This run uses the IHP SG13G2 PDK with a modified .lib file. The gates' delay, capacitance and power values were changed, so the results differ from those of the original IHP SG13G2. The other PDK files (.lef, .gds, wire RC) are unchanged.

===== config.mk =====
export PLATFORM = ihp-sg13g2
export DESIGN_NAME = serial_complement_ctrl
export DESIGN_NICKNAME = d
export VERILOG_FILES = /design/src/rtl/complement_pkg.sv /design/src/rtl/complement_bit_cell.sv /design/src/rtl/serial_complement_ctrl.sv
export SDC_FILE = /design/constraint.sdc
export NUM_CORES = 1
export LEC_CHECK = 0
export ABC_AREA = 1
export BUFFER_PORTS_ARGS = -buffer_cell sg13g2_buf_2
export CAP_MARGIN = 10
export CORE_MARGIN = 24
export CORE_UTILIZATION = 55
export DETAILED_ROUTE_END_ITERATION = 10
export LIB_FILES = /design/modified/sg13g2_stdcell_typ_1p20V_25C.lib
export PLACE_DENSITY = 0.89
export SETUP_SLACK_MARGIN = 0.3
export SYNTH_ARGS = -nofsm -noshare
export SYNTH_HDL_FRONTEND = slang
export SYNTH_SLANG_ARGS = --single-unit

===== constraint.sdc =====
create_clock -name clk -period 2.1 [get_ports clk]
set_input_delay 0.63 -clock clk [delete_from_list [all_inputs] [get_ports clk]]
set_output_delay 0.63 -clock clk [all_outputs]
set_load 0.01 [all_outputs]

===== src/rtl/complement_pkg.sv =====
// Shared types for the bit-serial two's-complement sequencer.
package complement_pkg;

    typedef enum logic [1:0] {IDLE, SHIFT, DONE} cmp_state_t;

    localparam int CMP_WIDTH_DEFAULT = 8;

endpackage


===== src/rtl/complement_bit_cell.sv =====
// One slice of the two's-complement chain: invert every bit above the lowest set bit.
module complement_bit_cell (
    input  logic a,
    input  logic flag,
    output logic w,
    output logic nflag
);

    assign w     = a ^ flag;
    assign nflag = a | flag;

endmodule


===== src/rtl/serial_complement_ctrl.sv =====
// Bit-serial two's-complement negator: one operand per handshake, one bit per clock LSB-first,
// result presented with a valid/ready handshake.
module serial_complement_ctrl
    import complement_pkg::*;
#(
    parameter int WIDTH = CMP_WIDTH_DEFAULT
) (
    input  logic             clk,
    input  logic             rst,
    input  logic             in_valid,
    output logic             in_ready,
    input  logic [WIDTH-1:0] in_data,
    output logic             out_valid,
    input  logic             out_ready,
    output logic [WIDTH-1:0] out_data,
    output logic             zero,
    output logic             ovf,
    output logic             busy
);

    localparam int CNT_W = $clog2(WIDTH);
    localparam logic [WIDTH-1:0] MOST_NEG = {1'b1, {(WIDTH-1){1'b0}}};

    cmp_state_t       state, state_nxt;
    logic [WIDTH-1:0] sreg;
    logic [WIDTH-1:0] result;
    logic [WIDTH-1:0] opnd;
    logic [CNT_W-1:0] cnt;
    logic             flag;
    logic             w;
    logic             nflag;
    logic             accept;
    logic             last;

    complement_bit_cell u_cell (
        .a     (sreg[0]),
        .flag  (flag),
        .w     (w),
        .nflag (nflag)
    );

    always_ff @(posedge clk) begin
        if (rst) begin
            state <= IDLE;
        end else begin
            state <= state_nxt;
        end
    end

    always_comb begin
        state_nxt = state;
        accept    = 1'b0;
        last      = 1'b0;
        case (state)
            IDLE: begin
                if (in_valid) begin
                    accept    = 1'b1;
                    state_nxt = SHIFT;
                end
            end
            SHIFT: begin
                if (cnt == CNT_W'(WIDTH-1)) begin
                    last      = 1'b1;
                    state_nxt = DONE;
                end
            end
            DONE: begin
                if (out_ready) begin
                    state_nxt = IDLE;
                end
            end
            default: state_nxt = IDLE;
        endcase
    end

    assign in_ready  = (state == IDLE);
    assign out_valid = (state == DONE);
    assign busy      = (state != IDLE);
    assign out_data  = result;

    // The flag is cleared on every accept so no carry state leaks between operands.
    always_ff @(posedge clk) begin
        if (rst) begin
            sreg   <= '0;
            result <= '0;
            opnd   <= '0;
            cnt    <= '0;
            flag   <= 1'b0;
            zero   <= 1'b0;
            ovf    <= 1'b0;
        end else if (accept) begin
            sreg <= in_data;
            opnd <= in_data;
            flag <= 1'b0;
            cnt  <= '0;
        end else if (state == SHIFT) begin
            flag   <= nflag;
            result <= {w, result[WIDTH-1:1]};
            sreg   <= sreg >> 1;
            cnt    <= cnt + 1'b1;
            if (last) begin
                zero <= (opnd == '0);
                ovf  <= (opnd == MOST_NEG);
            end
        end
    end

endmodule


===== ihp-sg13g2_excerpts/config.mk =====
# Some lines of ihp-sg13g2/config.mk
# The design's config.mk overrides what is set with ?=.
export DONT_USE_CELLS += \
sg13g2_lgcp_1 \
sg13g2_sighold \
sg13g2_slgcp_1 \
sg13g2_dfrbp_2
export IO_PLACER_V ?= Metal2
export IO_PLACER_H ?= Metal3
export MIN_ROUTING_LAYER    ?= Metal2
export MAX_ROUTING_LAYER    ?= Metal5

===== ihp-sg13g2_excerpts/tech.lef =====
# Some lines of ihp-sg13g2/lef/sg13g2_tech.lef
LAYER Metal2
  TYPE ROUTING ;
  DIRECTION VERTICAL ;
  PITCH 0.48 ;
  WIDTH 0.20 ;
END Metal2
LAYER Metal3
  TYPE ROUTING ;
  DIRECTION HORIZONTAL ;
  PITCH 0.42 ;
  WIDTH 0.20 ;
END Metal3
LAYER Metal4
  TYPE ROUTING ;
  DIRECTION VERTICAL ;
  PITCH 0.48 ;
  WIDTH 0.20 ;
END Metal4
LAYER Metal5
  TYPE ROUTING ;
  DIRECTION HORIZONTAL ;
  PITCH 0.42 ;
  WIDTH 0.20 ;
END Metal5
# Some lines of ihp-sg13g2/lef/sg13g2_stdcell.lef
SITE CoreSite
  CLASS CORE ;
  SIZE 0.48 BY 3.78 ;
END CoreSite

===== ihp-sg13g2_excerpts/setRC.tcl =====
# Some lines of ihp-sg13g2/setRC.tcl
# kohm/um and pF/um, for estimates until the routed wires are extracted.
set_layer_rc -layer Metal2 -resistance 2.53519E-03 -capacitance 1.69121E-04
set_layer_rc -layer Metal3 -resistance 1.54329E-03 -capacitance 1.82832E-04
set_layer_rc -layer Metal4 -resistance 6.31424E-04 -capacitance 1.66454E-04
set_layer_rc -layer Metal5 -resistance 6.84051E-04 -capacitance 8.57431E-05
set_wire_rc -signal -resistance 2.07259E-03 -capacitance 1.73072E-04
set_wire_rc -clock -resistance 2.48603E-03 -capacitance 1.44812E-04

===== ihp-sg13g2_excerpts/modified/cells.lib =====
/* Modified .lib (not the original IHP SG13G2 values) */
/* Excerpt of the modified library that the flow read. It holds, for a selection of cell families,
   the type with the most total area after synthesis. It also covers part of the worst setup path
   after synthesis. Delay tables are given for some arcs of that path, cut to the rows and columns
   near its slews and loads. The other tables are samples, cut to their first index points.
   Everything else is left out. */
/* /design/modified/sg13g2_stdcell_typ_1p20V_25C.lib (modified) */
library (sg13g2_stdcell_typ_1p20V_25C) {
  delay_model : table_lookup;
  capacitive_load_unit (1,pf);
  leakage_power_unit : "1pW";
  time_unit : "1ns";
  voltage_unit : "1V";
  nom_voltage : 1.2;
  power_lut_template (POWER_7x7ds1) {
    variable_1 : input_transition_time;
    variable_2 : total_output_net_capacitance;
  }
  lu_table_template (TIMING_DELAY_7x7ds1) {
    variable_1 : input_net_transition;
    variable_2 : total_output_net_capacitance;
  }
  power_lut_template (passive_POWER_7x1ds1) {
    variable_1 : input_transition_time;
  }
  cell (sg13g2_a21oi_1) {
    area : 9.072;
    cell_leakage_power : 97.3055;
    pin (Y) {
      direction : "output";
      function : "!((A1*A2)+B1)";
      timing () {
        related_pin : "A1";
        timing_sense : negative_unate;
        timing_type : combinational;
        cell_rise (TIMING_DELAY_7x7ds1) {
          index_1 ("0.0186, 0.0966");
          index_2 ("0.001, 0.0234");
          values ( \
            "0.0525394, 0.200147", \
            "0.0813655, 0.236501" \
          );
        }
      }
      internal_power () {
        related_pin : "B1";
        rise_power (POWER_7x7ds1) {
          index_1 ("0.0186, 0.0966, 0.174");
          index_2 ("0.001, 0.0234");
          values ( \
            "0.0024914, 0.00298849", \
            "0.00242536, 0.00271201", \
            "0.00259645, 0.00262697" \
          );
        }
      }
    }
    pin (A1) {
      direction : "input";
      capacitance : 0.00319476;
      rise_capacitance : 0.00316508;
      fall_capacitance : 0.00322444;
    }
    pin (A2) {
      direction : "input";
      capacitance : 0.00323246;
      rise_capacitance : 0.00328157;
      fall_capacitance : 0.00318335;
    }
    pin (B1) {
      direction : "input";
      capacitance : 0.00305099;
      rise_capacitance : 0.00312573;
      fall_capacitance : 0.00297626;
    }
  }
  cell (sg13g2_buf_8) {
    area : 23.5872;
    cell_leakage_power : 588.787;
    pin (X) {
      direction : "output";
      function : "A";
      timing () {
        related_pin : "A";
        timing_sense : positive_unate;
        timing_type : combinational;
        cell_rise (TIMING_DELAY_7x7ds1) {
          index_1 ("0.0186, 0.0966, 0.174");
          index_2 ("0.001, 0.1872");
          values ( \
            "0.0664858, 0.153166", \
            "0.111477, 0.199557", \
            "0.140748, 0.231165" \
          );
        }
      }
    }
    pin (A) {
      direction : "input";
      capacitance : 0.00668131;
      rise_capacitance : 0.0067929;
      fall_capacitance : 0.00656972;
    }
  }
  cell (sg13g2_dfrbpq_1) {
    area : 48.9888;
    cell_leakage_power : 444.149;
    pin (Q) {
      direction : "output";
      function : "IQ";
      timing () {
        related_pin : "CLK";
        timing_sense : non_unate;
        timing_type : rising_edge;
        cell_rise (TIMING_DELAY_7x7ds1) {
          index_1 ("0.0186, 0.0966, 0.174");
          index_2 ("0.001, 0.0234, 0.039");
          values ( \
            "0.143807, 0.203832, 0.243682", \
            "0.178372, 0.238926, 0.278883", \
            "0.201988, 0.26243, 0.302377" \
          );
        }
      }
    }
    pin (CLK) {
      direction : "input";
      capacitance : 0.00218805;
      rise_capacitance : 0.00234579;
      fall_capacitance : 0.00200402;
      internal_power () {
        rise_power (passive_POWER_7x1ds1) {
          index_1 ("0.0186, 0.0966, 0.174");
          values ( \
            "0.0108259, 0.0104473, 0.0104732" \
          );
        }
      }
    }
    pin (D) {
      direction : "input";
      capacitance : 0.0011215;
      rise_capacitance : 0.00111353;
      fall_capacitance : 0.00112948;
    }
    pin (RESET_B) {
      direction : "input";
      capacitance : 0.00401846;
      rise_capacitance : 0.00402631;
      fall_capacitance : 0.00401192;
    }
    ff (IQ,IQN) {
      clear : "RESET_B'";
      clocked_on : "CLK";
      next_state : "D";
    }
  }
  cell (sg13g2_inv_1) {
    area : 5.4432;
    cell_leakage_power : 66.7834;
    pin (Y) {
      direction : "output";
      function : "!(A)";
    }
    pin (A) {
      direction : "input";
      capacitance : 0.00203589;
      rise_capacitance : 0.00207263;
      fall_capacitance : 0.00199915;
    }
  }
  cell (sg13g2_inv_2) {
    area : 7.2576;
    pin (Y) {
      direction : "output";
      function : "!(A)";
      timing () {
        related_pin : "A";
        timing_sense : negative_unate;
        timing_type : combinational;
        cell_fall (TIMING_DELAY_7x7ds1) {
          index_1 ("0.0186, 0.0966, 0.174, 0.3294");
          index_2 ("0.001, 0.0468");
          values ( \
            "0.0282036, 0.116817", \
            "0.0557755, 0.191116", \
            "0.0700284, 0.24644", \
            "0.0879105, 0.329058" \
          );
        }
      }
    }
    pin (A) {
      direction : "input";
      capacitance : 0.00402916;
      rise_capacitance : 0.00410124;
      fall_capacitance : 0.00395708;
    }
  }
  cell (sg13g2_nand2_2) {
    area : 10.8864;
    pin (Y) {
      direction : "output";
      function : "!(A*B)";
      timing () {
        related_pin : "A";
        timing_sense : negative_unate;
        timing_type : combinational;
        cell_rise (TIMING_DELAY_7x7ds1) {
          index_1 ("0.0186, 0.0966");
          index_2 ("0.001, 0.0468");
          values ( \
            "0.0239204, 0.101431", \
            "0.0455971, 0.151342" \
          );
        }
      }
    }
    pin (A) {
      direction : "input";
      capacitance : 0.00603895;
      rise_capacitance : 0.00613896;
      fall_capacitance : 0.00593895;
    }
    pin (B) {
      direction : "input";
      capacitance : 0.00617018;
      rise_capacitance : 0.00642849;
      fall_capacitance : 0.00591187;
    }
  }
  cell (sg13g2_nand3_1) {
    area : 9.072;
    cell_leakage_power : 47.0798;
    pin (Y) {
      direction : "output";
      function : "!(A*B*C)";
    }
    pin (A) {
      direction : "input";
      capacitance : 0.00311015;
      rise_capacitance : 0.003149;
      fall_capacitance : 0.0030713;
    }
    pin (B) {
      direction : "input";
      capacitance : 0.00325025;
      rise_capacitance : 0.0033641;
      fall_capacitance : 0.0031364;
    }
    pin (C) {
      direction : "input";
      capacitance : 0.0032175;
      rise_capacitance : 0.00334827;
      fall_capacitance : 0.00308674;
    }
  }
  cell (sg13g2_nor2_1) {
    area : 7.2576;
    cell_leakage_power : 50.5833;
    pin (Y) {
      direction : "output";
      function : "!(A+B)";
    }
    pin (A) {
      direction : "input";
      capacitance : 0.00218929;
      rise_capacitance : 0.00216877;
      fall_capacitance : 0.00220981;
    }
    pin (B) {
      direction : "input";
      capacitance : 0.00210172;
      rise_capacitance : 0.00215479;
      fall_capacitance : 0.00204864;
    }
  }
  cell (sg13g2_nor3_2) {
    area : 16.3296;
    pin (Y) {
      direction : "output";
      function : "!(A+B+C)";
      timing () {
        related_pin : "C";
        timing_sense : negative_unate;
        timing_type : combinational;
        cell_rise (TIMING_DELAY_7x7ds1) {
          index_1 ("0.0186, 0.0966");
          index_2 ("0.001, 0.0468");
          values ( \
            "0.0615762, 0.33719", \
            "0.0924714, 0.376176" \
          );
        }
      }
    }
    pin (A) {
      direction : "input";
      capacitance : 0.00414698;
      rise_capacitance : 0.00409962;
      fall_capacitance : 0.00419434;
    }
    pin (B) {
      direction : "input";
      capacitance : 0.0041413;
      rise_capacitance : 0.00414011;
      fall_capacitance : 0.00414248;
    }
    pin (C) {
      direction : "input";
      capacitance : 0.00401173;
      rise_capacitance : 0.00413507;
      fall_capacitance : 0.00388839;
    }
  }
  cell (sg13g2_o21ai_1) {
    area : 9.072;
    cell_leakage_power : 94.98;
    pin (Y) {
      direction : "output";
      function : "!((A1+A2)*B1)";
      timing () {
        related_pin : "A2";
        timing_sense : negative_unate;
        timing_type : combinational;
        cell_fall (TIMING_DELAY_7x7ds1) {
          index_1 ("0.0186, 0.0966, 0.174");
          index_2 ("0.001, 0.0234");
          values ( \
            "0.0389292, 0.132336", \
            "0.0619399, 0.167054", \
            "0.0745186, 0.195675" \
          );
        }
      }
      internal_power () {
        related_pin : "B1";
        rise_power (POWER_7x7ds1) {
          index_1 ("0.0186, 0.0966, 0.174");
          index_2 ("0.001, 0.0234");
          values ( \
            "0.00201958, 0.00263202", \
            "0.00183669, 0.00235055", \
            "0.00201351, 0.00217805" \
          );
        }
      }
    }
    pin (A1) {
      direction : "input";
      capacitance : 0.00367499;
      rise_capacitance : 0.00377596;
      fall_capacitance : 0.00357402;
    }
    pin (A2) {
      direction : "input";
      capacitance : 0.00364125;
      rise_capacitance : 0.00384502;
      fall_capacitance : 0.00343749;
    }
    pin (B1) {
      direction : "input";
      capacitance : 0.0034985;
      rise_capacitance : 0.00359659;
      fall_capacitance : 0.00340041;
    }
  }
  cell (sg13g2_tiehi) {
    area : 7.2576;
    cell_leakage_power : 37.743;
    pin (L_HI) {
      direction : "output";
      function : "1";
    }
  }
  cell (sg13g2_xnor2_1) {
    area : 14.5152;
    cell_leakage_power : 210.348;
    pin (Y) {
      direction : "output";
      function : "!(A^B)";
      timing () {
        related_pin : "A";
        timing_sense : non_unate;
        timing_type : combinational;
        cell_rise (TIMING_DELAY_7x7ds1) {
          index_1 ("0.0186, 0.0966");
          index_2 ("0.001, 0.0234");
          values ( \
            "0.0598357, 0.205057", \
            "0.0901316, 0.240441" \
          );
        }
      }
    }
    pin (A) {
      direction : "input";
      capacitance : 0.00483474;
      rise_capacitance : 0.00486328;
      fall_capacitance : 0.0048062;
    }
    pin (B) {
      direction : "input";
      capacitance : 0.00437595;
      rise_capacitance : 0.00439426;
      fall_capacitance : 0.00435763;
    }
  }
}

The following results are with the modified .lib, not the original.
# After elaboration in Yosys (flattened, before gate mapping)
# Cells that the tools add are included.
[word_totals] output_inout_bits=13 inputBits=12 word_cells=37 reg_bits=32
[classes] bitwise_logic=3 n_addsub=1 reduce_logical=8 n_eq_ne=7 n_mux=10
[ops] operator="$mux W8" n=2
[ops] operator="$eq A8 B8 Y1 const B" n=1
[ops] operator="$logic_not A8 Y1" n=1
[ops] operator="$mux W2" n=3
[ops] operator="$pmux W2 S3" n=1
[ops] operator="$reduce_and A3 Y1" n=2
[ops] operator="$mux W1" n=4
[ops] operator="$ne A2 B2 Y1 const B" n=2
[ops] operator="$reduce_bool A2 Y1" n=2
[ops] operator="$add A3 B1 Y3 const B" n=1
[ops] operator="$eq A3 B3 Y1 const B" n=1
[ops] operator="$eq A2 B1 Y1 const B" n=1
[ops] operator="$eq A2 B2 Y1 const B" n=1
[ops] operator="$logic_not A2 Y1" n=1
[ops] operator="$ne A2 B1 Y1 const B" n=1
[ops] operator="$reduce_and A2 Y1" n=1
[ops] operator="$reduce_or A2 Y1" n=1
[ops] operator="$not A1 Y1" n=1
[ops] operator="$or A1 B1 Y1" n=1
[ops] operator="$xor A1 B1 Y1" n=1

# Logic depth before layout (Yosys ltp)
[logic_depth] depth_word=4 mapped_depth=6 ltp_nobuf=6

# Modules after synthesis
# Synthesis repeated with hierarchy kept, for this count alone.
[unflattened] hier_cells=151 hier_area_um2=2634.3
[by_module_without_submodules] mod="serial_complement_ctrl" n_inst=1 seq_area_each_um2=1567.6 cells_per_inst=149 area_each_um2=2610.7
[by_module_without_submodules] mod="complement_bit_cell" n_inst=1 seq_area_each_um2=0.0 cells_per_inst=2 area_each_um2=23.6

# Worst setup path before layout
# OpenSTA, ideal clock, no wires.
[synth_timing] path_type="input to register" from="input port in_valid" to="register opnd[7]" n_path_buf=1 arrival_ns=1.162 stages=6 t_required_ns=1.988 setup_slack_ns=0.825 setup_time_ns=0.112 path_cell_list="inv_2 > nor3_2 > inv_2 > nand2_2 > buf_8 > o21ai_1"
[synth_between] elab_chain_len=2
[synth_rtl] item="start: declaration" line_no="serial_complement_ctrl.sv:10" rtl="input logic in_valid,"
[synth_rtl] item="$mux W1" line_no="serial_complement_ctrl.sv:56" rtl="if (in_valid) begin"
[synth_rtl] item="$mux W1" line_no="serial_complement_ctrl.sv:54" rtl="case (state)"
[synth_rtl] item="end signal: assignment" line_no="serial_complement_ctrl.sv:93" rtl="opnd <= in_data;"
[synth_rtl] item="end: declaration" line_no="serial_complement_ctrl.sv:27" rtl="logic [WIDTH-1:0] opnd;"
# Every way passes these cells.
# A chain may end at the register's enable or synchronous reset.

# Worst setup path in the final report
[layout_timing] from="register state[0]" to="output port busy"
[layout_between] elab_chain_len=1
[layout_rtl] item="start: declaration" line_no="serial_complement_ctrl.sv:24" rtl="cmp_state_t state, state_nxt;"
[layout_rtl] item="start signal: assignment" line_no="serial_complement_ctrl.sv:46" rtl="state <= state_nxt;"
[layout_rtl] item="$reduce_bool A2 Y1" line_no="serial_complement_ctrl.sv:78" rtl="assign busy = (state != IDLE);"
[layout_rtl] item="end: declaration" line_no="serial_complement_ctrl.sv:18" rtl="output logic busy"
# Every way passes these cells.

# Cells and area after synthesis, for the excerpt's cell types
[synth_cell_usage] cell_type="dfrbpq_1" n=32 area_um2=1567.6
[synth_cell_usage] cell_type="o21ai_1" n=19 area_um2=172.4
[synth_cell_usage] cell_type="a21oi_1" n=18 area_um2=163.3
[synth_cell_usage] cell_type="nand3_1" n=16 area_um2=145.2
[synth_cell_usage] cell_type="nor2_1" n=12 area_um2=87.1
[synth_cell_usage] cell_type="inv_1" n=14 area_um2=76.2
[synth_cell_usage] cell_type="buf_8" n=3 area_um2=70.8
[synth_cell_usage] cell_type="inv_2" n=3 area_um2=21.8
[synth_cell_usage] cell_type="nand2_2" n=2 area_um2=21.8
[synth_cell_usage] cell_type="nor3_2" n=1 area_um2=16.3
[synth_cell_usage] cell_type="xnor2_1" n=1 area_um2=14.5
[synth_cell_usage] cell_type="tiehi" n=1 area_um2=7.3
[synth_cell_usage] cell_type="types not in the excerpt (9)" n=28 area_um2=259.3
[synth_cell_usage] cell_type="total" n=150 area_um2=2623.4

# Worst setup path after synthesis, arc by arc
# OpenSTA, ideal clock, no wires.
[synth_path_start] path_type="input to register" input_arrival_ns=0.6300
[synth_path_arcs] cell_type="inv_2" pins="A to Y" edges="rise to fall" input_transition_ns=0.0000 load_pF=0.0039 cell_delay_ns=0.0265
[synth_path_arcs] cell_type="nor3_2" pins="C to Y" edges="fall to rise" input_transition_ns=0.0152 load_pF=0.0205 cell_delay_ns=0.1772
[synth_path_arcs] cell_type="inv_2" pins="A to Y" edges="rise to fall" input_transition_ns=0.2181 load_pF=0.0091 cell_delay_ns=0.1096
[synth_path_arcs] cell_type="nand2_2" pins="A to Y" edges="fall to rise" input_transition_ns=0.0819 load_pF=0.0132 cell_delay_ns=0.0683
[synth_path_arcs] cell_type="buf_8" pins="A to X" edges="rise to rise" input_transition_ns=0.0564 load_pF=0.0368 cell_delay_ns=0.1051
[synth_path_arcs] cell_type="o21ai_1" pins="A2 to Y" edges="rise to fall" input_transition_ns=0.0396 load_pF=0.0011 cell_delay_ns=0.0457
[synth_path_end] arrival_ns=1.1624 t_required_ns=1.9878 setup_slack_ns=0.8254

The following results are with the modified .lib, not the original.
==> metrics.txt <==
outcome complete, no violations; GRT busiest layer Metal2; die boundary width 117 um; type of element capturing the critical path output port; maximum number of pins on one net before global-route repair 9; CP required 1470 ps; register cell area after layout 1570 um2; number of DRC violations after detailed-routing iteration 0 86; number of sinks handled by clock tree synthesis 32; core region area 4410 um2; share of total power in sequential cells 74.6%; total number of vias 1156; Clk network pwr share 17.4%; Metal3 Resource Use GR 7.85%; placement-stage worst setup slack 418 ps; Metal4 wire length 126 um; net switching component of the power 177 uW; global routing Metal2 resource utilization 11.8%; power per cell area 372 nW/um2; Slew HR 85.8%; Maximum Capacitance Violations 0; antenna violation net count after detailed routing 0; Worst Hold End out_data[0]; starting density of the core 59.5%; flops & latches, synth 32; DRC violations left 0; TritonCTS buffer count 9; most used flip-flop cell after synthesis dfrbpq_1; total congestion overflow after global routing 0; global placement routability congestion 0.506; IR Drop Worst-Case VDD 2.28 mV; Worst Path Arrival 800 ps; inserted tap cell count 0; area of the multi-input gates 811 um2; Root Driver buf_2; final-stage net count 230; most used cells in the layout excluding fill and tap cells buf_2, dfrbpq_1, tiehi; f_max 698 MHz; HPWL Detailed 3.42 mm; Skew-Pair Late Insertion Delay 270 ps; via count of the first global-routing pass 1215; global-route usage over all layers 4.83%; post-layout utilization of the core 70.2%; final setup violation count 0; number of iterations in the first detailed-routing pass 4; routed length per instance 20.1 um; fraction of final layout cells with drive strength greater than 1 19.4%; Worst Hold Depth 2; Final Max Tran Viols 0; Hold Slack 305 ps; worst-margin pin slew 356 ps; part of the power in combinational logic 8.0%; Final Worst Setup Slack 667 ps; deepest clock path buffer count 2; final antenna diode count 0; final worst-path cycle share 68.2%; vertical extent of the die 117 um; clock tree from TritonCTS built; total of fill cells in the finished design 219; FF-to-FF End flag; most common cell after layout, fill and taps aside buf_2; Pint 974 uW; Mean Syn Cell Area 17.5 um2; Clock Pin Slew Worst Setup and Hold Paths 50 ps; number of warnings reported in the yosys synthesis log 1; number of instances in the synthesized netlist 150; Hold Crit Class reg -> reg; placed cell count 207; cts-stage hold buffer count 0; first-pass GRT wire length 7.17 mm; number of H-tree levels 3; Reg2Reg Depth 5; cell area after synthesis 2620 um2; antenna violations before repair 0; reg-to-reg slack, setup 910 ps; final wirelength 4.35 mm; site row count 17; number of post-CTS setup repair buffers 0; leakage dissipation 0.0676 uW; Die Area 13700 um2; Port-buffer cells 24; I/O pin cnt 25; startpoint of the lowest-slack register-to-register path state[0]; sequential-to-total area share from yosys stat 59.8%; Critical Path Fanout Max 5; WS Path Type reg -> out; fraction of power spent switching nets 15.4%; via/cell ratio 5.35; final worst path period need 1430 ps; crit start category flip-flop; signed area change from the synthesized netlist to the final layout 18.0%; routed length on Metal3 1.97 mm; final cell count without fillers 216; Metal2 layer wirelength in the final routing 2.24 mm; pins over their fanout limit 0; CTS-repair resized insts 0; Final Hold Vio Count 0; sum of negative setup slack 0 ps; worst-case clock skew 7.85 ps; post-synth cell types 21; source of the worst hold timing path out_data[0]; unrepaired setup endpoints after global routing false; Metal4 Use GR 0.102%
## metrics by stage
stage / area (um2) / total power (uW)
2_1_floorplan: 2850 / 934
3_3_place_gp: 3010 / 958
3_5_place_dp: 3010 / 962
4_1_cts: 3100 / 1160
5_1_grt: 3100 / 1200
6_report: 3100 / 1150
## routing by layer
layer | vias up | share of wire (%)
Metal4 | 2 | 2.9
Metal1 | 625 | -
Metal5 | - | 0.25
Metal3 | 31 | 45
Metal2 | 498 | 51
## registers in the layout (all words and copies together), names as in the netlist
register  count
sreg          8
ovf           1
cnt           3
opnd          8
flag          1
state         2
out_data      8
zero          1
## critical path, stage by stage, from the launching register on
cell and delay [ps]:
dfrbpq_1 200, nor2_1 130, inv_1 90, buf_2 120
## kinds of logic (layout without fill, tap and decap cells)
kind of cell | Yosys count | in the layout | synth area share (%)
AND/OR/NAND/NOR | 48 | 48 | 15.5
AO/OA/AOI/OAI | 42 | 42 | 14.9
flip-flops | 32 | 32 | 59.8
buffers and inverters | 26 | 61 | 9.06
other | 1 | 32 | 0.277
XOR/XNOR | 1 | 1 | 0.553
## area by class of cell
type | instances | share of cell area (%)
Clock buffer | 9 | 2.64
Inverter | 19 | 3.87
Multi-Input combinational cell | 91 | 26.2
Sequential cell | 32 | 50.6
Tie cell | 32 | 7.50
Timing Repair Buffer | 33 | 9.14
## worst max-delay path by stage
stage | from | to | slack [ps] | cells past startpoint
CTS | state[0] | busy | 660 | 3
floorplan | in_valid | opnd[7] | 830 | 6
global route | state[0] | busy | 560 | 3
global placement | in_valid | flag | 470 | 7
detailed placement | in_valid | flag | 420 | 7
finish | state[0] | busy | 670 | 3
## power by group through the flow
stage / Clock, uW / Sequential [uW] / Combinational, uW
2_1_floorplan: 0 / 871 / 63.3
3_3_place_gp: 0 / 870 / 88.1
3_5_place_dp: 0 / 871 / 90.5
4_1_cts: 209 / 859 / 91.5
5_1_grt: 236 / 859 / 105
6_report: 200 / 859 / 91.9
## cells in the mapped netlist (2+ instances only)
cell type   n  area share, %
dfrbpq_1   32             60
inv_2       3           0.83
nand3_1    16            5.5
a22oi_1     5            2.1
buf_4       2            1.1
inv_4       2           0.83
nand2_2     2           0.83
buf_8       3            2.7
nor2_1     12            3.3
buf_2       2           0.69
nand2_1    11            3.0
nor3_1      3            1.0
o21ai_1    19            6.6
inv_1      14            2.9
a21oi_1    18            6.2
No activity file was read; power rests on OpenSTA's default activity.
